## config.mk

```make
export PLATFORM = ihp-sg13g2
export DESIGN_NAME = micro_ondas_ctrl
export DESIGN_NICKNAME = d
export VERILOG_FILES = /design/src/rtl/micro_ondas_ctrl.sv
export SDC_FILE = /design/constraint.sdc
export NUM_CORES = 1
export LEC_CHECK = 0
export ABC_AREA = 1
export BUFFER_PORTS_ARGS = -buffer_cell sg13g2_buf_2
export CORE_ASPECT_RATIO = 1.5
export CORE_MARGIN = 20
export CORE_UTILIZATION = 55
export DETAILED_ROUTE_END_ITERATION = 10
export PLACE_DENSITY = 0.77
export SLEW_MARGIN = 20
export SYNTH_ARGS = -nofsm -noshare
export SYNTH_HDL_FRONTEND = slang
export SYNTH_SLANG_ARGS = --single-unit
```

## constraint.sdc

```tcl
create_clock -name clk -period 2.3 [get_ports clk]
set_input_delay 0.23 -clock clk [delete_from_list [all_inputs] [get_ports clk]]
set_output_delay 0.23 -clock clk [all_outputs]
set_load 0.02 [all_outputs]
```

## src/rtl/micro_ondas_ctrl.sv

```systemverilog
// Microwave-oven controller.
// Holds a BCD seconds countdown, duty-cycles the heater over a CICLO_POT-second
// window, pauses while the door is open, and beeps for SOM_SEG seconds at the end.
//
// Ports:
//   clk      system clock, rising edge
//   rst      synchronous active-high reset
//   t        BCD cooking time, digit 0 (units) in t[3:0]
//   conf     start/resume/acknowledge key (level; rising edge detected here)
//   cancela  cancel key (level)
//   r        power level 0..15 (heater on r seconds per window)
//   porta    door open = 1
//   leds     seven-segment outputs, digit i in leds[7i+6:7i], bit0 = seg a
//   luz      cavity lamp
//   motor    turntable motor
//   aquec    heater enable
//   som      buzzer
//   estado   current state code
module micro_ondas_ctrl #(
  parameter int unsigned DIGITOS   = 4,
  parameter int unsigned TICKS_SEG = 1000,
  parameter int unsigned CICLO_POT = 10,
  parameter int unsigned SOM_SEG   = 3
) (
  input  logic                 clk,
  input  logic                 rst,
  input  logic [4*DIGITOS-1:0] t,
  input  logic                 conf,
  input  logic                 cancela,
  input  logic [3:0]           r,
  input  logic                 porta,
  output logic [7*DIGITOS-1:0] leds,
  output logic                 luz,
  output logic                 motor,
  output logic                 aquec,
  output logic                 som,
  output logic [1:0]           estado
);

  localparam int unsigned PreW  = (TICKS_SEG > 1) ? $clog2(TICKS_SEG) : 1;
  localparam int unsigned PosW  = (CICLO_POT > 1) ? $clog2(CICLO_POT) : 1;
  localparam int unsigned BeepW = (SOM_SEG > 0) ? $clog2(SOM_SEG + 1) : 1;
  localparam int unsigned CntW  = 4 * DIGITOS;
  localparam int unsigned LedW  = 7 * DIGITOS;

  localparam logic [1:0] OCIOSO    = 2'b00;
  localparam logic [1:0] AQUECENDO = 2'b01;
  localparam logic [1:0] PAUSA     = 2'b10;
  localparam logic [1:0] FIM       = 2'b11;

  // Seven-segment pattern for one BCD digit; non-decimal codes are blanked.
  function automatic logic [6:0] seg7(input logic [3:0] d);
    logic [6:0] s;
    case (d)
      4'd0:    s = 7'h3F;
      4'd1:    s = 7'h06;
      4'd2:    s = 7'h5B;
      4'd3:    s = 7'h4F;
      4'd4:    s = 7'h66;
      4'd5:    s = 7'h6D;
      4'd6:    s = 7'h7D;
      4'd7:    s = 7'h07;
      4'd8:    s = 7'h7F;
      4'd9:    s = 7'h6F;
      default: s = 7'h00;
    endcase
    return s;
  endfunction

  function automatic logic [LedW-1:0] disp(input logic [CntW-1:0] v);
    logic [LedW-1:0] o;
    o = '0;
    for (int i = 0; i < int'(DIGITOS); i++) begin
      o[7*i +: 7] = seg7(v[4*i +: 4]);
    end
    return o;
  endfunction

  // Every digit decimal and the total non-zero.
  function automatic logic bcd_valid(input logic [CntW-1:0] v);
    logic ok;
    ok = (v != '0);
    for (int i = 0; i < int'(DIGITOS); i++) begin
      if (v[4*i +: 4] > 4'd9) ok = 1'b0;
    end
    return ok;
  endfunction

  // Decrement by one second; a zero digit wraps to 9 and borrows from the next.
  function automatic logic [CntW-1:0] bcd_dec(input logic [CntW-1:0] v);
    logic [CntW-1:0] o;
    logic            borrow;
    o      = v;
    borrow = 1'b1;
    for (int i = 0; i < int'(DIGITOS); i++) begin
      if (borrow) begin
        if (v[4*i +: 4] == 4'd0) begin
          o[4*i +: 4] = 4'd9;
        end else begin
          o[4*i +: 4] = v[4*i +: 4] - 4'd1;
          borrow      = 1'b0;
        end
      end
    end
    return o;
  endfunction

  logic [1:0]       state_q, state_d;
  logic [CntW-1:0]  cnt_q, cnt_d;
  logic [PreW-1:0]  pre_q, pre_d;
  logic [PosW-1:0]  pos_q, pos_d;
  logic [BeepW-1:0] beep_q, beep_d;
  logic             conf_q;
  logic             porta_q;

  logic [LedW-1:0]  leds_q, leds_d;
  logic             luz_q, luz_d;
  logic             motor_q, motor_d;
  logic             aquec_q, aquec_d;
  logic             som_q, som_d;
  logic [1:0]       estado_q;

  logic             conf_ed;
  logic             porta_re;
  logic             t_valida;
  logic             counting;
  logic             tick;
  logic [CntW-1:0]  cnt_dec;
  logic [BeepW-1:0] beep_inc;

  assign conf_ed  = conf & ~conf_q;
  assign porta_re = porta & ~porta_q;
  assign t_valida = bcd_valid(t);
  assign counting = (state_q == AQUECENDO) || (state_q == FIM);
  assign tick     = counting && (pre_q == PreW'(TICKS_SEG - 1));
  assign cnt_dec  = bcd_dec(cnt_q);
  assign beep_inc = beep_q + BeepW'(1);

  // Next-state logic.
  always_comb begin
    state_d = state_q;
    cnt_d   = cnt_q;
    pos_d   = pos_q;
    beep_d  = beep_q;
    pre_d   = pre_q;

    // The prescaler runs in every AQUECENDO/FIM cycle, including one that leaves the state.
    if (counting) begin
      pre_d = tick ? '0 : pre_q + PreW'(1);
    end

    case (state_q)
      OCIOSO: begin
        if (conf_ed && !porta && t_valida) begin
          state_d = AQUECENDO;
          cnt_d   = t;
          pos_d   = '0;
          pre_d   = '0;
        end
      end
      AQUECENDO: begin
        if (cancela) begin
          state_d = OCIOSO;
        end else if (porta) begin
          // Door beats a simultaneous tick: no decrement this cycle.
          state_d = PAUSA;
        end else if (tick) begin
          cnt_d = cnt_dec;
          pos_d = (pos_q == PosW'(CICLO_POT - 1)) ? '0 : pos_q + PosW'(1);
          if (cnt_dec == '0) begin
            state_d = FIM;
            beep_d  = '0;
          end
        end
      end
      PAUSA: begin
        if (cancela) begin
          state_d = OCIOSO;
        end else if (conf_ed && !porta) begin
          state_d = AQUECENDO;
        end
      end
      FIM: begin
        if (conf_ed || cancela || porta_re) begin
          state_d = OCIOSO;
        end else if (tick) begin
          beep_d = beep_inc;
          if (beep_inc == BeepW'(SOM_SEG)) begin
            state_d = OCIOSO;
          end
        end
      end
      default: state_d = OCIOSO;
    endcase
  end

  // Output decode from the current state; registered below, so outputs lag by one cycle.
  always_comb begin
    leds_d  = '0;
    luz_d   = 1'b0;
    motor_d = 1'b0;
    aquec_d = 1'b0;
    som_d   = 1'b0;
    case (state_q)
      OCIOSO: begin
        luz_d  = porta;
        leds_d = disp(t);
      end
      AQUECENDO: begin
        luz_d   = 1'b1;
        motor_d = 1'b1;
        aquec_d = 32'(pos_q) < 32'(r);
        leds_d  = disp(cnt_q);
      end
      PAUSA: begin
        luz_d  = 1'b1;
        leds_d = disp(cnt_q);
      end
      FIM: begin
        som_d  = 1'b1;
        leds_d = disp('0);
      end
      default: leds_d = '0;
    endcase
  end

  always_ff @(posedge clk) begin
    if (rst) begin
      state_q  <= OCIOSO;
      cnt_q    <= '0;
      pre_q    <= '0;
      pos_q    <= '0;
      beep_q   <= '0;
      conf_q   <= 1'b0;
      porta_q  <= 1'b0;
      leds_q   <= '0;
      luz_q    <= 1'b0;
      motor_q  <= 1'b0;
      aquec_q  <= 1'b0;
      som_q    <= 1'b0;
      estado_q <= OCIOSO;
    end else begin
      state_q  <= state_d;
      cnt_q    <= cnt_d;
      pre_q    <= pre_d;
      pos_q    <= pos_d;
      beep_q   <= beep_d;
      conf_q   <= conf;
      porta_q  <= porta;
      leds_q   <= leds_d;
      luz_q    <= luz_d;
      motor_q  <= motor_d;
      aquec_q  <= aquec_d;
      som_q    <= som_d;
      estado_q <= state_q;
    end
  end

  assign leds   = leds_q;
  assign luz    = luz_q;
  assign motor  = motor_q;
  assign aquec  = aquec_q;
  assign som    = som_q;
  assign estado = estado_q;

endmodule

```

Word-level counts from Yosys, hierarchy flattened
Memories as Yosys holds them, arrays and structs flattened. A register that Yosys moved wholly into a read port is not among the register bits.
Index checks and enable logic that the tools add are counted.
W data, S select, Z words.
{"block": "op_classes", "n_addsub": 7, "reduce_logical": 21, "n_eq_ne": 18, "n_lt_le_gt_ge": 5, "bitwise_logic": 5, "mux": 69}
{"operator": "$mux W4", "count": 28}
{"operator": "$pmux W28 S4", "count": 1}
{"operator": "$mux W16", "count": 4}
{"operator": "$mux W10", "count": 4}
{"operator": "$mux W2", "count": 16}
{"operator": "$pmux W16 S2", "count": 1}
{"operator": "$gt A4 B4 Y1 const B", "count": 4}
{"operator": "$logic_not A16 Y1", "count": 1}
{"operator": "$logic_not A4 Y1", "count": 4}
{"operator": "$reduce_bool A16 Y1", "count": 1}
{"operator": "$sub A4 B1 Y4 const B", "count": 4}
{"operator": "$ne A2 B2 Y1 const B", "count": 6}
{"operator": "$mux W1", "count": 11}
{"operator": "$add A10 B1 Y10 const B", "count": 1}
{"operator": "$eq A10 B10 Y1 const B", "count": 1}
{"operator": "$pmux W2 S4", "count": 1}
{"operator": "$pmux W4 S2", "count": 1}
{"operator": "$reduce_and A7 Y1", "count": 1}
{"operator": "$eq A2 B2 Y1 const B", "count": 3}
{"operator": "$reduce_and A6 Y1", "count": 1}
{"operator": "$reduce_and A5 Y1", "count": 1}
{"operator": "$add A4 B1 Y4 const B", "count": 1}
{"operator": "$eq A4 B4 Y1 const B", "count": 1}
{"operator": "$lt A4 B4 Y1", "count": 1}
{"operator": "other kinds (18)", "count": 27}
{"block": "totals", "word_cells": 150, "ff_bits": 70, "n_memories": 12, "rom_bits": 1344, "inputBits": 25}
{"name": "(no name shown)", "depth": 16, "word_bits": 7, "read_ports": 1, "rd_ports_with_merged_regs": 0, "wr": 0, "line": "54", "source": "case (d)"}
{"name": "(no name shown)", "depth": 16, "word_bits": 7, "read_ports": 1, "rd_ports_with_merged_regs": 0, "wr": 0, "line": "54"}
{"name": "(no name shown)", "depth": 16, "word_bits": 7, "read_ports": 1, "rd_ports_with_merged_regs": 0, "wr": 0, "line": "54"}
{"name": "(no name shown)", "depth": 16, "word_bits": 7, "read_ports": 1, "rd_ports_with_merged_regs": 0, "wr": 0, "line": "54"}
{"name": "(no name shown)", "depth": 16, "word_bits": 7, "read_ports": 1, "rd_ports_with_merged_regs": 1, "wr": 0, "line": "54"}
{"name": "(no name shown)", "depth": 16, "word_bits": 7, "read_ports": 1, "rd_ports_with_merged_regs": 1, "wr": 0, "line": "54"}
{"name": "6 more memories"}

Logic depth before layout (Yosys ltp)
Gate-level depths: netlist of run 1.
{"block": "logic_depth", "depth_word": 11, "mapped_depth": 19, "ltp_nobuf": 17}

Least setup slack after synthesis of run 1
OpenSTA, ideal clock, no wires.
{"block": "synth_timing", "kind": "input-to-reg", "from": "input t[10]", "to": "register with a tool-made name", "slack_ps": 501, "arrival_ps": 1674, "setup_time_ps": 124, "path_buffers": 3, "path_stages": 17, "path_cell_list": "buf_1 -> nor2_2 -> nand3_1 -> nor4_1 -> nand2_1 -> nand2_1 -> nor2_2 -> nor2_1 -> buf_4 -> inv_1 -> buf_4 -> a21o_1 -> a21oi_2 -> nor2_1 -> o21ai_1 -> nand2_1 -> a21oi_1"}
{"item": "from (decl)", "line": "27", "source": "input logic [4*DIGITOS-1:0] t,"}

Worst setup path after layout of run 1
{"block": "layout_timing", "from": "register cnt_q[1]", "to": "register state_q[0]"}
{"block": "layout_between", "elab_chain_len": 8, "word_cells_on_any_way": 12}
{"item": "from (decl)", "line": "109", "source": "logic [CntW-1:0] cnt_q, cnt_d;"}
{"item": "from (signal assigned)", "line": "244", "source": "cnt_q <= cnt_d;"}
{"item": "$logic_not A4 Y1", "line": "97", "source": "if (v[4*i +: 4] == 4'd0) begin"}
{"item": "$mux W1", "line": "97"}
{"item": "$mux W1 (2 in a row)", "line": "96", "source": "if (borrow) begin"}
{"item": "$mux W4", "line": "96"}
{"item": "$logic_not A16 Y1 (*)", "line": "170", "source": "if (cnt_dec == '0) begin"}
{"item": "$ne A4 B3 Y1 (no source line) (*)"}
{"item": "$reduce_and A6 Y1 (no source line) (*)"}
{"item": "to (signal assigned)", "line": "243", "source": "state_q <= state_d;"}
{"item": "to (decl)", "line": "108", "source": "logic [1:0] state_q, state_d;"}
Every way passes the cells marked *; elsewhere a longest branch is shown, timed or not.
A chain may end at the register's enable or synchronous reset.

==> flow_summary.toml, run 1 <==
[synthesis]
yosysMostFrequentCell = "dfrbpq_1"
synthTopCellsByArea = "dfrbpq_1, a21oi_1, nand2_1, nor2_1, o21ai_1"
synth_area_um2 = 9410
ys_warn_count = 1
ys_ff_latch = 98
yosys-top-cells-count = "dfrbpq_1, nand2_1, inv_1"
synth_top_area_frac = 0.510
synth_area_leader_cell = "dfrbpq_1"
synthFlopType = "dfrbpq_1"
yosysUniqueCellTypes = 28
syn_inst = 656
syn_avg_cell_area_um2 = 14.3
ys_seq_area_frac = 0.510

[clock_network]
cts_tree = "done"
cts_resized = 0
clock_latency_ps = 300
root_buffer = "buf_8"
cts_hold_buf = 0
cts_sinks = 98
numCtsBuffers = 17
cts_setup_buffers = 0
htree_levels = 4
clk_path_buf_depth = 2
clkTransAtPathRegs_ps = 30

[cells_and_area]
seq_area_um2 = 4800
nets = 864
multiInputGateArea_um2 = 3910
nFillCells = 835
design_area_um2 = 11500
final_cell_count_no_fill = 851
layout-drive-gt1-share = 0.121
post-route-util = 0.698
num_antenna_cells = 0
syn_to_final_growth_pct = 22.4

[power]
seqPwrFrac = 0.518
power.share.clock = 0.310
power_mw = 5.09
switching_share = 0.228
p_int_mw = 3.93
peakVddDrop_uv = 7240
power_density_nw_per_um2 = 442
p_sw_mw = 1.16
leakage_nw = 368
comb_power_share = 0.172

[timing]
fanout_violations = 1
slew_violations = 0
fin_crit_ps = 2050
skew_ps = 6.45
worst_pin_slew_ps = 324
min_period_over_period = 0.891
max_slew_margin = 0.871
fmax_mhz = 488
hold_viol_final = 0
setup_viol = 0

[global_route]
grt.total_usage = 0.0886
antenna_found_initial = 0
grt_max_degree = 17
grt_pass1_wl_um = 29400
grt_pass1_vias = 4593
gr-total-overflow = 0

[route]
drc = 0
viasPerCell = 5.65
postRouteAntennaNets = 0
dr.pass1.iters = 4
routedWlPerCell_um = 21.7
dr_wl_metal4_um = 1480
via_count = 4812
drt_wl_total_um = 18500
metal2Wirelength_um = 10000
wl_metal3_um = 7000
drt_iter0_drc = 340
highest_layer = "Metal5"

[floorplanning]
start_util = 0.570
rows = 41
die_w_um = 147
coreArea_um2 = 16500
die_y_um = 200
num_tap_cells = 0
die_area_um2 = 29400
io_pins = 59

[critical_path]
start_kind = "register"
cp.arrival_ps = 2230
worstPathMaxFanout = 5
criticalPathCategory = "reg -> reg"
end_kind = "register"
cp.required_ps = 2480
r2r.worst_path.cells = 15

[job]
maxCapViolations = 0

[status]
violations = "fanout limit"
outcome = "finished, violations left"

[place]
place_inst = 817
io_buffers = 58
hpwlAfterDp_um = 14800
place.gp.congestion = 0.497
placed_area_um2 = 10700

[worst_hold_path]
hold_path_class = "in -> reg"
hold_depth = 3
[cell usage in the layout (no fill, tap or decap), types with 5 or more instances in the layout]
cell and instances:
inv_1 102, dfrbpq_1 98, tiehi 98, nand2_1 93, nor2_1 84, a21oi_1 80, o21ai_1 65, buf_2 58
buf_1 32, nand3_1 24, nor3_1 17, buf_16 16, nor2_2 11, xnor2_1 11, nand2b_1 9, nor4_1 8
nand2_2 8, nor2b_1 8, a221oi_1 5
[power by group through the flow]
stage                     registers (mW)  logic (mW)  clock network, mW
after floorplan                     2.76       0.426                  0
after detailed placement            2.66       0.871                  0
after global placement              2.65       0.858                  0
after global routing                2.65       0.969               1.67
after CTS                           2.64       0.874               1.60
final                               2.64       0.875               1.58
[critical path, cell delays in order, from the launching register on]
cell,delay (ps)
dfrbpq_1,220
nor2_2,90
nand4_1,240
nor3_2,170
nand4_1,250
nor2_2,120
nand2_1,110
nand2_1,80
nand3b_1,110
nor2_1,100
nand2_2,70
o21ai_1,150
nand2_2,90
nand2_1,50
nand2_1,60
nor2_2,40
[path summary, 6_finish.rpt]
kind / slack [ps] / to / start
max reg2reg: 250 / state_q[0] / cnt_q[1]
min reg2reg: 290 / leds[13] / register
min: 90 / conf_q / conf
max: 250 / state_q[0] / cnt_q[1]
[routing by layer]
layer / track usage / vias up
Metal1: - / 2497
Metal2: 0.250 / 2093
Metal3: 0.116 / 217
Metal4: 0.00686 / 5
Metal5: 0 / -
[cell families (layout without fill, tap and decap cells)]
family,count (synthesis),in the layout,share of synthesized area
buffers and inverters,113,211,0.0734
flip-flops,98,98,0.510
other,1,98,0.000771
AND/OR/NAND/NOR,272,272,0.237
XOR/XNOR,11,11,0.0170
AO/OA/AOI/OAI,161,161,0.162
[cell type report]
| class | count | area share |
|---|---|---|
| tie cells | 98 | 0.0617 |
| multi-input cells | 444 | 0.340 |
| clock inverters | 14 | 0.00661 |
| inverters | 89 | 0.0425 |
| flip-flops and latches | 98 | 0.417 |
| clock buffers | 17 | 0.0650 |
| repair buffers | 91 | 0.0679 |
[per-stage QoR]
stage / hold WS, ps / TNS (ps) / setup WS [ps]
6_report: 94.9 / 0 / 250
5_1_grt: 90.9 / -23.5 / -23.5
4_1_cts: 76.0 / 0 / 218
3_5_place_dp: 279 / 0 / 93.6
3_3_place_gp: 284 / 0 / 172
2_1_floorplan: 273 / 0 / 501
(Power assumes the default switching activity.)
==> run 2, diff against run 1 <==
--- a/config.mk
+++ b/config.mk
@@ -11,6 +11,7 @@
 export CORE_MARGIN = 20
 export CORE_UTILIZATION = 55
 export DETAILED_ROUTE_END_ITERATION = 10
+export GPL_TIMING_DRIVEN = 0
 export PLACE_DENSITY = 0.77
 export SLEW_MARGIN = 20
 export SYNTH_ARGS = -nofsm -noshare
==> flow_summary.toml, run 2 (synthesized netlist as in run 1, its figures left out) <==
[timing]
worst_pin_slew_ps = 318
rsz0062_at_grt = "yes"
setup_viol = 0
max_slew_margin = 0.873
setup_tns_ps = 0
fin_crit_ps = 2140
fmax_mhz = 467
fanout_violations = 1
fin_ws_ps = 160
slew_violations = 0
skew_ps = 15.5
hold_viol_final = 0
min_period_over_period = 0.930

[critical_path]
cp.arrival_ps = 2320
cp.required_ps = 2480
criticalPathCategory = "reg -> reg"
worstPathMaxFanout = 5
end_kind = "register"
start_kind = "register"

[clock_network]
root_buffer = "buf_8"
htree_levels = 4
clkTransAtPathRegs_ps = 30
cts_sinks = 98
clk_path_buf_depth = 2
numCtsBuffers = 17
clock_latency_ps = 300
cts_tree = "done"

[power]
power_density_nw_per_um2 = 438
leakage_nw = 364
power_mw = 5.12
peakVddDrop_uv = 10100

[global_route]
grt_pass1_wl_um = 29400
grt_util_metal4 = 0.00542
grt_max_degree = 17
grt_pass1_vias = 4581
grt.total_usage = 0.0891
gr-total-overflow = 0
use_metal3 = 0.118
grt.busiest_layer = "Metal2"
antenna_found_initial = 0
metal2_usage = 0.251

[cells_and_area]
design_area_um2 = 11700
syn_to_final_growth_pct = 24.1
final_cell_mix = "inv_1, dfrbpq_1, tiehi"
post-route-util = 0.708
num_antenna_cells = 0
nets = 879
final_common_cell = "inv_1"
multiInputGateArea_um2 = 3940
nFillCells = 815
seq_area_um2 = 4800
layout-drive-gt1-share = 0.130

[route]
drc = 0
drt_wl_total_um = 18900
drt_iter0_drc = 409
dr.pass1.iters = 5
via_count = 4962
routedWlPerCell_um = 21.9
postRouteAntennaNets = 0
viasPerCell = 5.73

[floorplanning]
coreArea_um2 = 16500
die_y_um = 200
num_tap_cells = 0
rows = 41
die_w_um = 147
die_area_um2 = 29400
start_util = 0.570
io_pins = 59

[status]
violations = "fanout limit"
outcome = "finished, violations left"

[place]
place.gp.congestion = 0.499
placed_area_um2 = 10700
hpwlAfterDp_um = 15200
pre_cts_ws_ps = -355
io_buffers = 51

[worst_hold_path]
hold_path_class = "in -> reg"

[job]
maxCapViolations = 0
[run 2: final cells by class]
cell class / instances / share of cell area
clock buffers: 17 / 0.0641
tie cells: 98 / 0.0609
repair buffers: 82 / 0.0612
clock inverters: 14 / 0.00652
plain buffers: 24 / 0.0177
multi-input cells: 444 / 0.337
inverters: 89 / 0.0419
flip-flops and latches: 98 / 0.411
[run 2: worst paths after layout]
kind / from / endpoint / slack [ps] / cells after the start
min: conf / conf_q / 90 / 3
max reg2reg: cnt_q[1] / state_q[0] / 160 / 16
max: cnt_q[1] / state_q[0] / 160 / 16
min reg2reg: register / leds[13] / 300 / 2
[run 2: routing by layer]
layer / share of wire / routed length (um)
Metal5: 0.0033 / 62
Metal4: 0.085 / 1620
Metal3: 0.37 / 7070
Metal2: 0.54 / 10200
[run 2: critical path: stages (launching register included)]
cell      delay, ps
dfrbpq_1        220
nor2_2           90
nand4_1         250
nor3_2          190
nand4_1         190
buf_2           140
nor2_2           80
nand2_1         120
nand2_1          80
nand3b_1        110
nor2_1           90
nand2_2          70
o21ai_1         150
nand2_2         100
nand2_1          50
nand2_1          60
nor2_2           50
[run 2: stage by stage]
step           hold slack (ps)  cells
5_1_grt                   66.7    866
2_1_floorplan              273    753
6_report                  87.1    866
4_1_cts                   69.2    853
3_5_place_dp               290    820
3_3_place_gp               288    804
[run 2: power breakdown]
part           total [mW]  switching (mW)  internal [mW]
registers            2.63          0.0440           2.58
logic               0.926           0.612          0.313
clock network        1.57           0.509           1.06
total                5.12            1.17           3.96
[run 2: timing repair]
item,4_1_cts,5_1_grt
setup buffers,2,13
gates resized for setup,7,8
pin swaps,4,4
hold buffers,0,0
setup endpoints to repair,35,22
